`config.mk`:
```
export PLATFORM = asap7
export DESIGN_NAME = shift_fifo_reader
export DESIGN_NICKNAME = d
export VERILOG_FILES = /design/src/rtl/shift_fifo_pkg.sv /design/src/rtl/shift_fifo_reader_tap_select.sv /design/src/rtl/shift_fifo_reader.sv
export SDC_FILE = /design/constraint.sdc
export NUM_CORES = 1
export LEC_CHECK = 0
export BUFFER_PORTS_ARGS = -buffer_cell BUFx3_ASAP7_75t_R
export CAP_MARGIN = 25
export CORE_AREA = 2 2 17.2 17.4
export CORNER = WC
export CTS_CLUSTER_SIZE = 25
export DETAILED_ROUTE_END_ITERATION = 8
export DIE_AREA = 0 0 19.2 19.4
export PLACE_DENSITY = 0.76
export SLEW_MARGIN = 5
export SYNTH_ARGS = -nofsm -noshare
export SYNTH_HDL_FRONTEND = slang
export SYNTH_SLANG_ARGS = --single-unit
```
`constraint.sdc`:
```
# times in ps, capacitances in fF
create_clock -name clk_i -period 1210 [get_ports clk_i]
set_input_delay 0 -clock clk_i [delete_from_list [all_inputs] [get_ports clk_i]]
set_output_delay 0 -clock clk_i [all_outputs]
set_load 5 [all_outputs]
```
`src/rtl/shift_fifo_pkg.sv`:
```
// Shared definitions for the shift-register FIFO.
// Holds the default WIDTH/DEPTH used by both the register chain and
// its reader, and the helper that sizes the entry counter.
package shift_fifo_pkg;

  localparam int unsigned DEFAULT_WIDTH = 32;
  localparam int unsigned DEFAULT_DEPTH = 16;

  // Counter must represent 0..DEPTH inclusive.
  function automatic int unsigned count_width(input int unsigned depth);
    return $clog2(depth + 1);
  endfunction

endpackage

```
`src/rtl/shift_fifo_reader_tap_select.sv`:
```
// tap_select: combinational DEPTH:1 mux that picks the oldest valid tap.
// Ports:
//   taps_i  - parallel chain contents, tap 0 newest
//   count_i - number of valid chain entries (0..DEPTH)
//   data_o  - taps_i[count_i-1], or 0 when count_i is 0
module tap_select
  import shift_fifo_pkg::*;
#(
  parameter int unsigned WIDTH = DEFAULT_WIDTH,
  parameter int unsigned DEPTH = DEFAULT_DEPTH
) (
  input  logic [DEPTH-1:0][WIDTH-1:0]      taps_i,
  input  logic [count_width(DEPTH)-1:0]    count_i,
  output logic [WIDTH-1:0]                 data_o
);

  localparam int unsigned CW = count_width(DEPTH);

  // Matching against i+1 avoids a subtract and yields 0 for count 0.
  always_comb begin
    data_o = '0;
    for (int unsigned i = 0; i < DEPTH; i++) begin
      if (count_i == CW'(i + 1)) begin
        data_o = taps_i[i];
      end
    end
  end

endmodule

```
`src/rtl/shift_fifo_reader.sv`:
```
// shift_fifo_reader: read side of a shift-register FIFO.
// Tracks how many chain entries are valid, selects the oldest one and
// moves it into a registered valid/ready output stage.
// Ports:
//   clk_i      - clock, rising edge
//   rst_i      - synchronous active-low reset
//   push_i     - write strobe that shifts the chain at this edge
//   taps_i     - chain contents, tap 0 newest
//   ready_i    - consumer accepts data_o this cycle
//   valid_o    - data_o holds a valid entry
//   data_o     - oldest entry, registered
//   count_o    - valid entries still in the chain (excludes output stage)
//   full_o     - count_o == DEPTH
//   empty_o    - nothing in chain and nothing in the output stage
//   overflow_o - sticky: push while full with no load
module shift_fifo_reader
  import shift_fifo_pkg::*;
#(
  parameter int unsigned WIDTH = DEFAULT_WIDTH,
  parameter int unsigned DEPTH = DEFAULT_DEPTH
) (
  input  logic                           clk_i,
  input  logic                           rst_i,
  input  logic                           push_i,
  input  logic [DEPTH-1:0][WIDTH-1:0]    taps_i,
  input  logic                           ready_i,
  output logic                           valid_o,
  output logic [WIDTH-1:0]               data_o,
  output logic [count_width(DEPTH)-1:0]  count_o,
  output logic                           full_o,
  output logic                           empty_o,
  output logic                           overflow_o
);

  localparam int unsigned CW = count_width(DEPTH);
  localparam logic [CW-1:0] COUNT_MAX = CW'(DEPTH);

  logic [CW-1:0]    count_q, count_d;
  logic             valid_q, valid_d;
  logic [WIDTH-1:0] data_q, data_d;
  logic             overflow_q, overflow_d;
  logic [WIDTH-1:0] oldest;
  logic             load;
  logic             is_full;

  tap_select #(
    .WIDTH (WIDTH),
    .DEPTH (DEPTH)
  ) u_tap_select (
    .taps_i  (taps_i),
    .count_i (count_q),
    .data_o  (oldest)
  );

  assign is_full = (count_q == COUNT_MAX);
  assign load    = (count_q != '0) && (!valid_q || ready_i);

  always_comb begin
    count_d    = count_q;
    overflow_d = overflow_q;
    valid_d    = valid_q;
    data_d     = data_q;

    // Taps are pre-shift, so count-1 still addresses the oldest entry even
    // when a push shifts the chain at this same edge.
    if (load) begin
      data_d  = oldest;
      valid_d = 1'b1;
    end else if (valid_q && ready_i) begin
      valid_d = 1'b0;
    end

    if (push_i && !load) begin
      if (is_full) begin
        // Chain drops its oldest tap; count stays saturated.
        overflow_d = 1'b1;
      end else begin
        count_d = count_q + CW'(1);
      end
    end else if (load && !push_i) begin
      count_d = count_q - CW'(1);
    end
  end

  always_ff @(posedge clk_i) begin
    if (!rst_i) begin
      count_q    <= '0;
      valid_q    <= 1'b0;
      data_q     <= '0;
      overflow_q <= 1'b0;
    end else begin
      count_q    <= count_d;
      valid_q    <= valid_d;
      data_q     <= data_d;
      overflow_q <= overflow_d;
    end
  end

  assign valid_o    = valid_q;
  assign data_o     = data_q;
  assign count_o    = count_q;
  assign full_o     = is_full;
  assign empty_o    = (count_q == '0) && !valid_q;
  assign overflow_o = overflow_q;

endmodule

```
### After elaboration in Yosys (flattened, before gate mapping)

Cells that the tools add are included.

* logic and storage cells: 59
* input bits: 516
* bits in registers: 39
* output and inout port bits: 41

* reduce and logical (&&, ||, !) cells: 15
* add/sub/neg operators: 2
* muxes and demuxes: 21
* equality and inequality tests: 17

Operator list (number)
* 32-bit 2-to-1 mux: 16
* 5-bit by 4-bit == test with 1-bit output, second input constant: 8
* 5-bit by 3-bit == test with 1-bit output, second input constant: 4
* 5-bit 2-to-1 mux: 3
* 5-bit by 2-bit == test with 1-bit output, second input constant: 2
* 5-bit by 1-bit adder with 5-bit output, second input constant: 1
* 5-bit by 1-bit == test with 1-bit output, second input constant: 1
* 5-bit == test, second input constant: 1
* 1-bit logical AND: 5
* 5-bit zero test: 1
* 5-bit nonzero test: 1
* 5-bit by 1-bit subtractor with 5-bit output, second input constant: 1
* 2-bit AND reduction: 2
* 2-bit nonzero test: 2
* 1-bit zero test: 3
* 1-bit 2-to-1 mux: 2
* 2-bit != test, second input constant: 1
* 1-bit logical OR: 1

### Depth between registers and ports, before layout

Gate-level depths: netlist of the first run.

* depth in word-level cells: 17
* gate-level depth with buffers: 9
* gate-level depth less buffers: 6

### Cells and area by module

Synthesis of the first run repeated with hierarchy kept, for this count alone.

* cells, all modules: 1001
* area total of the unflattened synthesis: 113.578 um^2

Modules (own cells, without submodules)
* tap_select: sequential area each 0.000 um^2, area an instance 84.520 um^2, times used 1, cells an instance 769
* shift_fifo_reader: sequential area each 11.372 um^2, area an instance 29.058 um^2, times used 1, cells an instance 232

### Least setup slack after synthesis of the first run

OpenSTA, ideal clock, no wires.

* kind: reg-to-reg
* from: reg count_q[2] (netlist: count_o[2])
* to: reg data_q[6] (netlist: data_o[6])
* path buffers: 2
* arrival time: 451.6 ps
* slack: 749.2 ps
* clock period less this slack: 460.8 ps
* stages on the path, launching flop included: 8
* library setup time: 9.2 ps
* data required time: 1200.8 ps
* cells stage by stage: DFFHQNx1 BUFx4f OR4x1 BUFx3 OA211x2 OA211x2 OR4x1 OA21x2

* longest elaborated chain between the ends: 17
* elaborated cells on any way between the ends: 34
* classes of those cells: 16 x eq/ne; 16 x mux; 2 x reduce/logical

Ends and longest elaborated chain
* start: declaration: line shift_fifo_reader.sv:38 `logic [CW-1:0] count_q, count_d;`
* start signal: assignment: line shift_fifo_reader.sv:92 `count_q <= count_d;`
* 5-bit by 1-bit == test with 1-bit output: line shift_fifo_reader_tap_select.sv:23 `if (count_i == CW'(i + 1)) begin`
* 32-bit 2-to-1 mux (16 in series): line shift_fifo_reader_tap_select.sv:23
* end signal: assignment: line shift_fifo_reader.sv:94 `data_q <= data_d;`
* end: declaration: line shift_fifo_reader.sv:40 `logic [WIDTH-1:0] data_q, data_d;`

Several ways; a longest one is shown, not always the timed one.
A chain may end at the register's enable or synchronous reset.

### Worst setup path after layout of the first run

* from: reg count_q[1] (netlist: count_o[1])
* to: reg data_q[2] (netlist: data_o[2])

The elaborated chain is that of the path after synthesis.

==> results of run 1 <==
-- power groups by stage --
stage / clock, uW / combinational, uW / sequential, uW
2_1_floorplan: 0 / 291 / 57.4
3_3_place_gp: 0 / 363 / 60.3
3_5_place_dp: 0 / 365 / 60.5
4_1_cts: 21.3 / 371 / 59.0
5_1_grt: 22.2 / 386 / 59.6
6_report: 21.4 / 376 / 59.1
-- layer usage --
metal | vias up | global-route usage, % | wire, um
M4 | 398 | 14.0 | 1270
M7 | - | 0 | 0
M5 | 4 | 10.6 | 605
M2 | 6189 | 32.9 | 1640
M6 | 2 | 0 | 0
M1 | 4246 | - | -
M3 | 1716 | 26.5 | 2050
-- synthesized netlist by cell type, types with 11 or more instances --
master    number  area [um^2]
BUFx2         73         5.32
BUFx3         15         1.31
AO221x1       53         7.73
AO32x1       101         11.8
OR3x1         26         2.27
OR2x2         15         1.31
AO21x1        62         5.42
OR4x1         31         3.16
AND2x2        26         2.27
OA21x2        79         8.06
AND3x1        32         2.80
AND4x1        23         2.35
DFFHQNx1      39         11.4
AO222x2       24         4.20
NAND2x1       11        0.962
INVx1         38         1.66
OA211x2       51         5.95
OA22x2        19         2.77
-- kinds of logic after synthesis --
group	Yosys count	share of synthesized area [%]
AOI/OAI and AO/OA	401	55.0
and+or+nand+nor	181	19.5
buffers and inverters	139	11.6
DFF	39	13.0
xor gates and xnor gates	5	0.915
-- layout make-up --
type,instances,area [um^2],share of cell area [%]
Sequential cell,39,11.4,8.37
Clock inverter,2,0.175,0.129
Tap cell,112,3.27,2.40
Clock buffer,6,0.714,0.526
Multi-Input combinational cell,587,66.1,48.6
Inverter,41,1.92,1.42
Timing Repair Buffer,607,52.4,38.5
-- registers in the layout, summed over array words and instances (netlist names) --
signal / count
count_o: 5
data_o: 32
overflow_o: 1
valid_o: 1
-- stage by stage --
step           hold WS, ps  std cells  util, %  total power, uW  area [um^2]
3_3_place_gp          61.9       1350     57.9              423          132
5_1_grt              0.768       1394     59.5              468          136
4_1_cts             0.0930       1393     59.4              451          136
6_report              2.95       1394     59.5              457          136
2_1_floorplan         33.7        765        -              348         87.7
3_5_place_dp          61.8       1350     57.9              425          132
-- worst reg2reg max path: stages (launching register included) --
cell	delay, ps
DFFHQNx1	80
BUFx2	86
INVx2	132
AND4x1	102
BUFx2	101
AO221x1	78
AO211x2	41
AO221x1	40
AO21x1	31
BUFx2	25
-- path summary, 6_finish.rpt --
path	start	endpoint	slack [ps]	cells after the start
worst max-delay path	count_o[1]$_SDFFE_PN0P_	data_o[2]$_SDFFE_PN0P_	477	9
worst min-delay path	taps_i[357]	data_o[5]$_SDFFE_PN0P_	3	4
worst max register to register	count_o[1]$_SDFFE_PN0P_	data_o[2]$_SDFFE_PN0P_	477	9
worst min register to register	overflow_o$_SDFFE_PN0P_	overflow_o$_SDFFE_PN0P_	121	3
-- what timing repair did --
action	4_1_cts	5_1_grt
endpoints found under the setup margin	0	0
hold buffers	35	1
hold endpoints to repair	29	1
-- placed cells by master (no fill, tap or decap) --
master / n
AND2x2: 26
AND2x4: 2
AND3x1: 32
AND4x1: 23
AND4x2: 1
AND5x1: 7
AO211x2: 6
AO21x1: 61
AO21x2: 1
AO221x1: 53
AO222x2: 24
AO22x1: 3
AO32x1: 101
AO33x2: 1
AOI21x1: 1
BUFx10: 1
BUFx2: 51
BUFx3: 556
BUFx4: 5
DFFHQNx1: 39
INVx1: 37
INVx2: 2
INVx3: 1
INVx4: 1
INVx5: 2
NAND2x1: 11
NOR2x1: 4
NOR3x1: 1
OA211x2: 51
OA21x2: 79
OA22x2: 19
OA31x2: 1
OR2x2: 15
OR3x1: 26
OR4x1: 31
OR4x2: 1
OR5x1: 1
XNOR2x2: 5
==> summary.md, run 1 <==
| Metric | Value |
|---|---|
| Outcome | finished clean |
| Combinational share of power | 82.4% |
| Post-cts sizing count | 0 |
| Remaining Overflow, GRT | 0 |
| Seq pwr share | between 10% and 20% |
| Syn_nets | about 1.3k |
| Kind of critical path | flip-flop to flip-flop |
| GP Congestion | 0.656 |
| Slew @ Worst Pin | around 280 ps |
| Fill cell count | 1346 |
| Clock Latency Late Sink | ~86 ps |
| Maximum VDD drop | 1260 uV |
| CP Capture Type | flip-flop |
| Syn avg cell area | 0.115 um^2 |
| Sw Pwr | approximately 200 uW |
| Total number of vias | 12.6k |
| Worst Skew | 6.19 ps |
| Register area share after synthesis | between 10 and 15% |
| Post-route ant nets | 0 |
| Crit Path Max Fanout | 40 |
| Largest net degree at the start of global routing | 43 |
| Clock Power Share | 4.7% |
| Sink Count | 39 |
| CP bufs+invs | 4 |
| Synth Flop Type | DFFHQNx1 |
| Setup Fix Bufs, Post-CTS | 0 |
| CP required | roughly 1300 ps |
| RSZ-0062 raised after global routing | no |
| H-tree lvl count | 2 |
| Top-Level Pins | approximately 560 |
| Die X | between 15 and 20 um |
| CTS tree | built |
| Vias in the first global route | approximately 11k |
| Initial DRC count | ~430 |
| Crit path max-delay family | buffers and inverters |
| Switching Share | 43.6% |
| IO Port Bufs | 556 |
| Starting Density | between 30% and 40% |
| Row count | 56 |
| Slew HR | between 10% and 20% |
| Mapped Cells | 765 |
| Crit path DAT | 800 ps |
| Pins Over Slew Limit | 0 |
| GRT Total Usage | about 17% |
| Max Freq | approximately 1400 MHz |
| Num CTS Buffers | 5 |
| Post-DR vias/cell | between 9 and 10 |
| Clk Tree Root Cell | BUFx4 |
| Final setup viols | 0 |
| # Max-Cap Violations | 0 |
| Die area | ~370 um^2 |
| Fin nets | ~1.8k |
| First-pass GRT wire length | around 7.5 mm |
| Power density cells | approximately 3400 nW/um^2 |
| WL final | approximately 5.6 mm |
| Fin crit period | roughly 730 ps |
| Worst Hold Class | input port to flip-flop |
| Final hold vios | 0 |
| Cell Chain, Critical Path | BUFx2, INVx2, AND4x1, BUFx2, AO221x1, AO211x2, AO221x1, AO21x1, BUFx2 |
| Inserted Diodes | 0 |
| Post-Place Setup Slack | between 400 and 500 ps |
| Area Overhead vs Synth | 55.0% |
| Chip height | between 15 and 20 um |
| WL/cell | around 4 um |
| Clock-pin slew on the worst setup and hold paths | between 30 and 40 ps |
| Pint | about 260 uW |
| Final WS setup | 477 ps |
| Most used cell, CP | BUFx2 |
| Max clock buf depth | 2 |
| Netlist Area Pre-Place | 87.7 um^2 |
| Worst Setup Start Kind | flip-flop |
| Setup TNS | 0 ps |
| Leak pwr | 1.92 uW |
| Tcrit/Tclk final | roughly three fifths |
| Share of layout cells above drive strength 1 | 66.4% |
| Ys Warns | 1 |
| Unique masters post-synth | 37 |
| Core area | around 230 um^2 |
| DRT Pass-1 Iters | 4 |
| Max stage delay cell, worst path | INVx2 |
| Critical path's largest stage delay | about 130 ps |
| DRC | 0 |
| Ys async rst share | 0% |
| Post-DP HPWL | between 4 and 5 mm |
| Synthesized flop and latch total | 39 |
(Power assumes the default switching activity.)
==> run 2, diff against run 1 <==
- CORE_AREA: 2 2 17.2 17.4 -> 2 2 17.3 17.5
- DIE_AREA: 0 0 19.2 19.4 -> 0 0 19.3 19.5
- PLACE_DENSITY: 0.76 -> 0.75
- clock period: 1210 -> 770 ps (I/O delays scaled with it)
==> run 2 against run 1 <==
Against the previous run: critical path depth unchanged; clock skew down 0.93 ps; power is 55% higher; cell count increased by 0.22%; clock power grew 57%; sequential power rose by 59%; wire length decreased by 1.3%; combinational power increased by 54%; register-to-register slack lost 370 ps; core utilization shrank 0.28 points; global-route usage is 0.40 points lower.
==> summary.md, run 2 (synthesis results as in run 1) <==
| Metric | Value |
|---|---|
| Fin area | 136 um^2 (about the same) |
| Area Overhead vs Synth | 55.4% (was 55.0%) |
| Crit Path Max Fanout | 32 (was 40) |
| GP Congestion | 0.677 (was 0.656) |
| Largest net degree at the start of global routing | 43 (unchanged) |
| First-pass GRT wire length | 7.42 mm (was 7.51 mm) |
| Total number of vias | 12.4k (was 12.6k) |
| IO Port Bufs | 556 (unchanged) |
| Multi-input logic area | 66.1 um^2 (unchanged) |
| Crit path DAT | 726 ps (was 800 ps) |
| # Max-Cap Violations | 0 (unchanged) |
| Post-route ant nets | 0 (unchanged) |
| Share of layout cells above drive strength 1 | 66.5% (was 66.4%) |
| DRC | 0 (unchanged) |
| Outcome | finished clean (unchanged) |
| Clock Latency Late Sink | 84 ps (was 86 ps) |
| Core area | 230 um^2 (was 229 um^2) |
| Slew HR | 17.5% (was 12.7%) |
| Fin nets | 1800 (was 1797) |
| WL/cell | 3.94 um (was 4.00 um) |
| Final hold vios | 0 (unchanged) |
| Fill cell count | 1361 (was 1346) |
| Post-DP HPWL | 4.52 mm (was 4.50 mm) |
| Post-place instance area | 133 um^2 (was 132 um^2) |
| Clock-pin slew on the worst setup and hold paths | 39 ps (was 38 ps) |
| H-tree lvl count | 2 (unchanged) |
| Die X | 19.3 um (was 19.2 um) |
| Worst Skew | 5.25 ps (was 6.19 ps) |
| Max reg flops | 32 (unchanged) |
| Commonest non-fill, non-tap cell in the layout | BUFx3 (unchanged) |
| Max Freq | 1520 MHz (was 1360 MHz) |
| Slew @ Worst Pin | 264 ps (was 279 ps) |
| Chip height | 19.5 um (was 19.4 um) |
| Kind of critical path | flip-flop to flip-flop (unchanged) |
| WL final | 5.50 mm (was 5.57 mm) |
| Num CTS Buffers | 5 (unchanged) |
| FF/Latch Area | 11.4 um^2 (unchanged) |
| Commonest cells after routing, fill and taps aside | BUFx3, AO32x1, OA21x2 (unchanged) |
| Pins Over Slew Limit | 0 (unchanged) |
| CTS tree | built (unchanged) |
| Top-Level Pins | 557 (unchanged) |
| Remaining Overflow, GRT | 0 (unchanged) |
| Vias in the first global route | 10.9k (was 11.1k) |
| RSZ-0062 raised after global routing | no (unchanged) |
| Post-DR vias/cell | 8.89 (was 9.01) |
| Max clock buf depth | 2 (unchanged) |
| Sink Count | 39 (unchanged) |
| Post-Place Setup Slack | 139 ps (was 491 ps) |
| Die area | 376 um^2 (was 372 um^2) |
| DRT Pass-1 Iters | 4 (unchanged) |
| Inserted Diodes | 0 (unchanged) |
| Fin crit period | 660 ps (was 733 ps) |
| Fin util | 59.2% (was 59.5%) |
| Leak pwr | 1.94 uW (was 1.92 uW) |
| Total power | 706 uW (was 457 uW) |
| Setup Fix Bufs, Post-CTS | 0 (unchanged) |
| GRT Total Usage | 16.3% (was 16.7%) |
| Power density cells | 5180 nW/um^2 (was 3360 nW/um^2) |
| Final setup viols | 0 (unchanged) |
| Worst Hold Class | input port to flip-flop (unchanged) |
| Starting Density | 38.1% (was 38.3%) |
| Setup TNS | 0 ps (unchanged) |
| Clk Tree Root Cell | BUFx4 (unchanged) |
| Final WS setup | 110 ps (was 477 ps) |
| Row count | 56 (unchanged) |
| Tcrit/Tclk final | 85.7% (was 60.6%) |
| Worst Setup Start Kind | flip-flop (unchanged) |
| Maximum VDD drop | 2130 uV (was 1260 uV) |
| CP Capture Type | flip-flop (unchanged) |
| CP required | 836 ps (was 1277 ps) |
| Initial DRC count | 573 (was 432) |
-- run 2: final timing paths --
| check | endpoint | from | slack, ps | cells past startpoint |
|---|---|---|---|---|
| setup / recovery | data_o[24]$_SDFFE_PN0P_ | count_o[0]$_SDFFE_PN0P_ | 110 | 9 |
| hold / removal | data_o[7]$_SDFFE_PN0P_ | taps_i[199] | 3 | 3 |
| setup reg to reg | data_o[24]$_SDFFE_PN0P_ | count_o[0]$_SDFFE_PN0P_ | 110 | 9 |
| hold reg to reg | overflow_o$_SDFFE_PN0P_ | overflow_o$_SDFFE_PN0P_ | 122 | 3 |
-- run 2: power by group --
| part | switching, uW | internal [uW] |
|---|---|---|
| sequential | 13.4 | 80.6 |
| combinational | 272 | 304 |
| clock | 18.0 | 15.7 |
| total | 304 | 400 |
-- run 2: critical path, cell delays in order (launching register included) --
cell and delay [ps]:
DFFHQNx1 160, BUFx2 80, AND2x2 56, AND3x1 45
BUFx2 87, AO221x1 73, AO211x2 35, AO221x1 40
AO21x1 31, BUFx2 25
-- run 2: per-layer routing --
layer | up-vias | GRT usage [%] | routed length, um
M7 | - | 0.178 | 6
M6 | 2 | 0 | 1
M2 | 6166 | 31.5 | 1580
M3 | 1644 | 27.0 | 2100
M4 | 344 | 13.4 | 1240
M1 | 4252 | - | -
M5 | 6 | 9.81 | 576
-- run 2: what timing repair did --
action	CTS	global route
endpoints found under the hold margin	22	4
hold buffers	28	4
gates resized for setup	0	0
-- run 2: area by class of cell --
cell class	instances	area share, %
clock inverter	1	0.0535
multi-input combinational	587	48.5
timing repair buffer	610	38.7
sequential	39	8.35
inverter	41	1.41
clock buffer	7	0.610
tap	112	2.40
-- run 2: stage by stage --
stage,std cells,hold WS [ps]
after global routing,1397,0.0157
after floorplan,765,33.7
after detailed placement,1357,62.5
final,1397,3.10
after CTS,1393,0.229
after global placement,1357,61.7
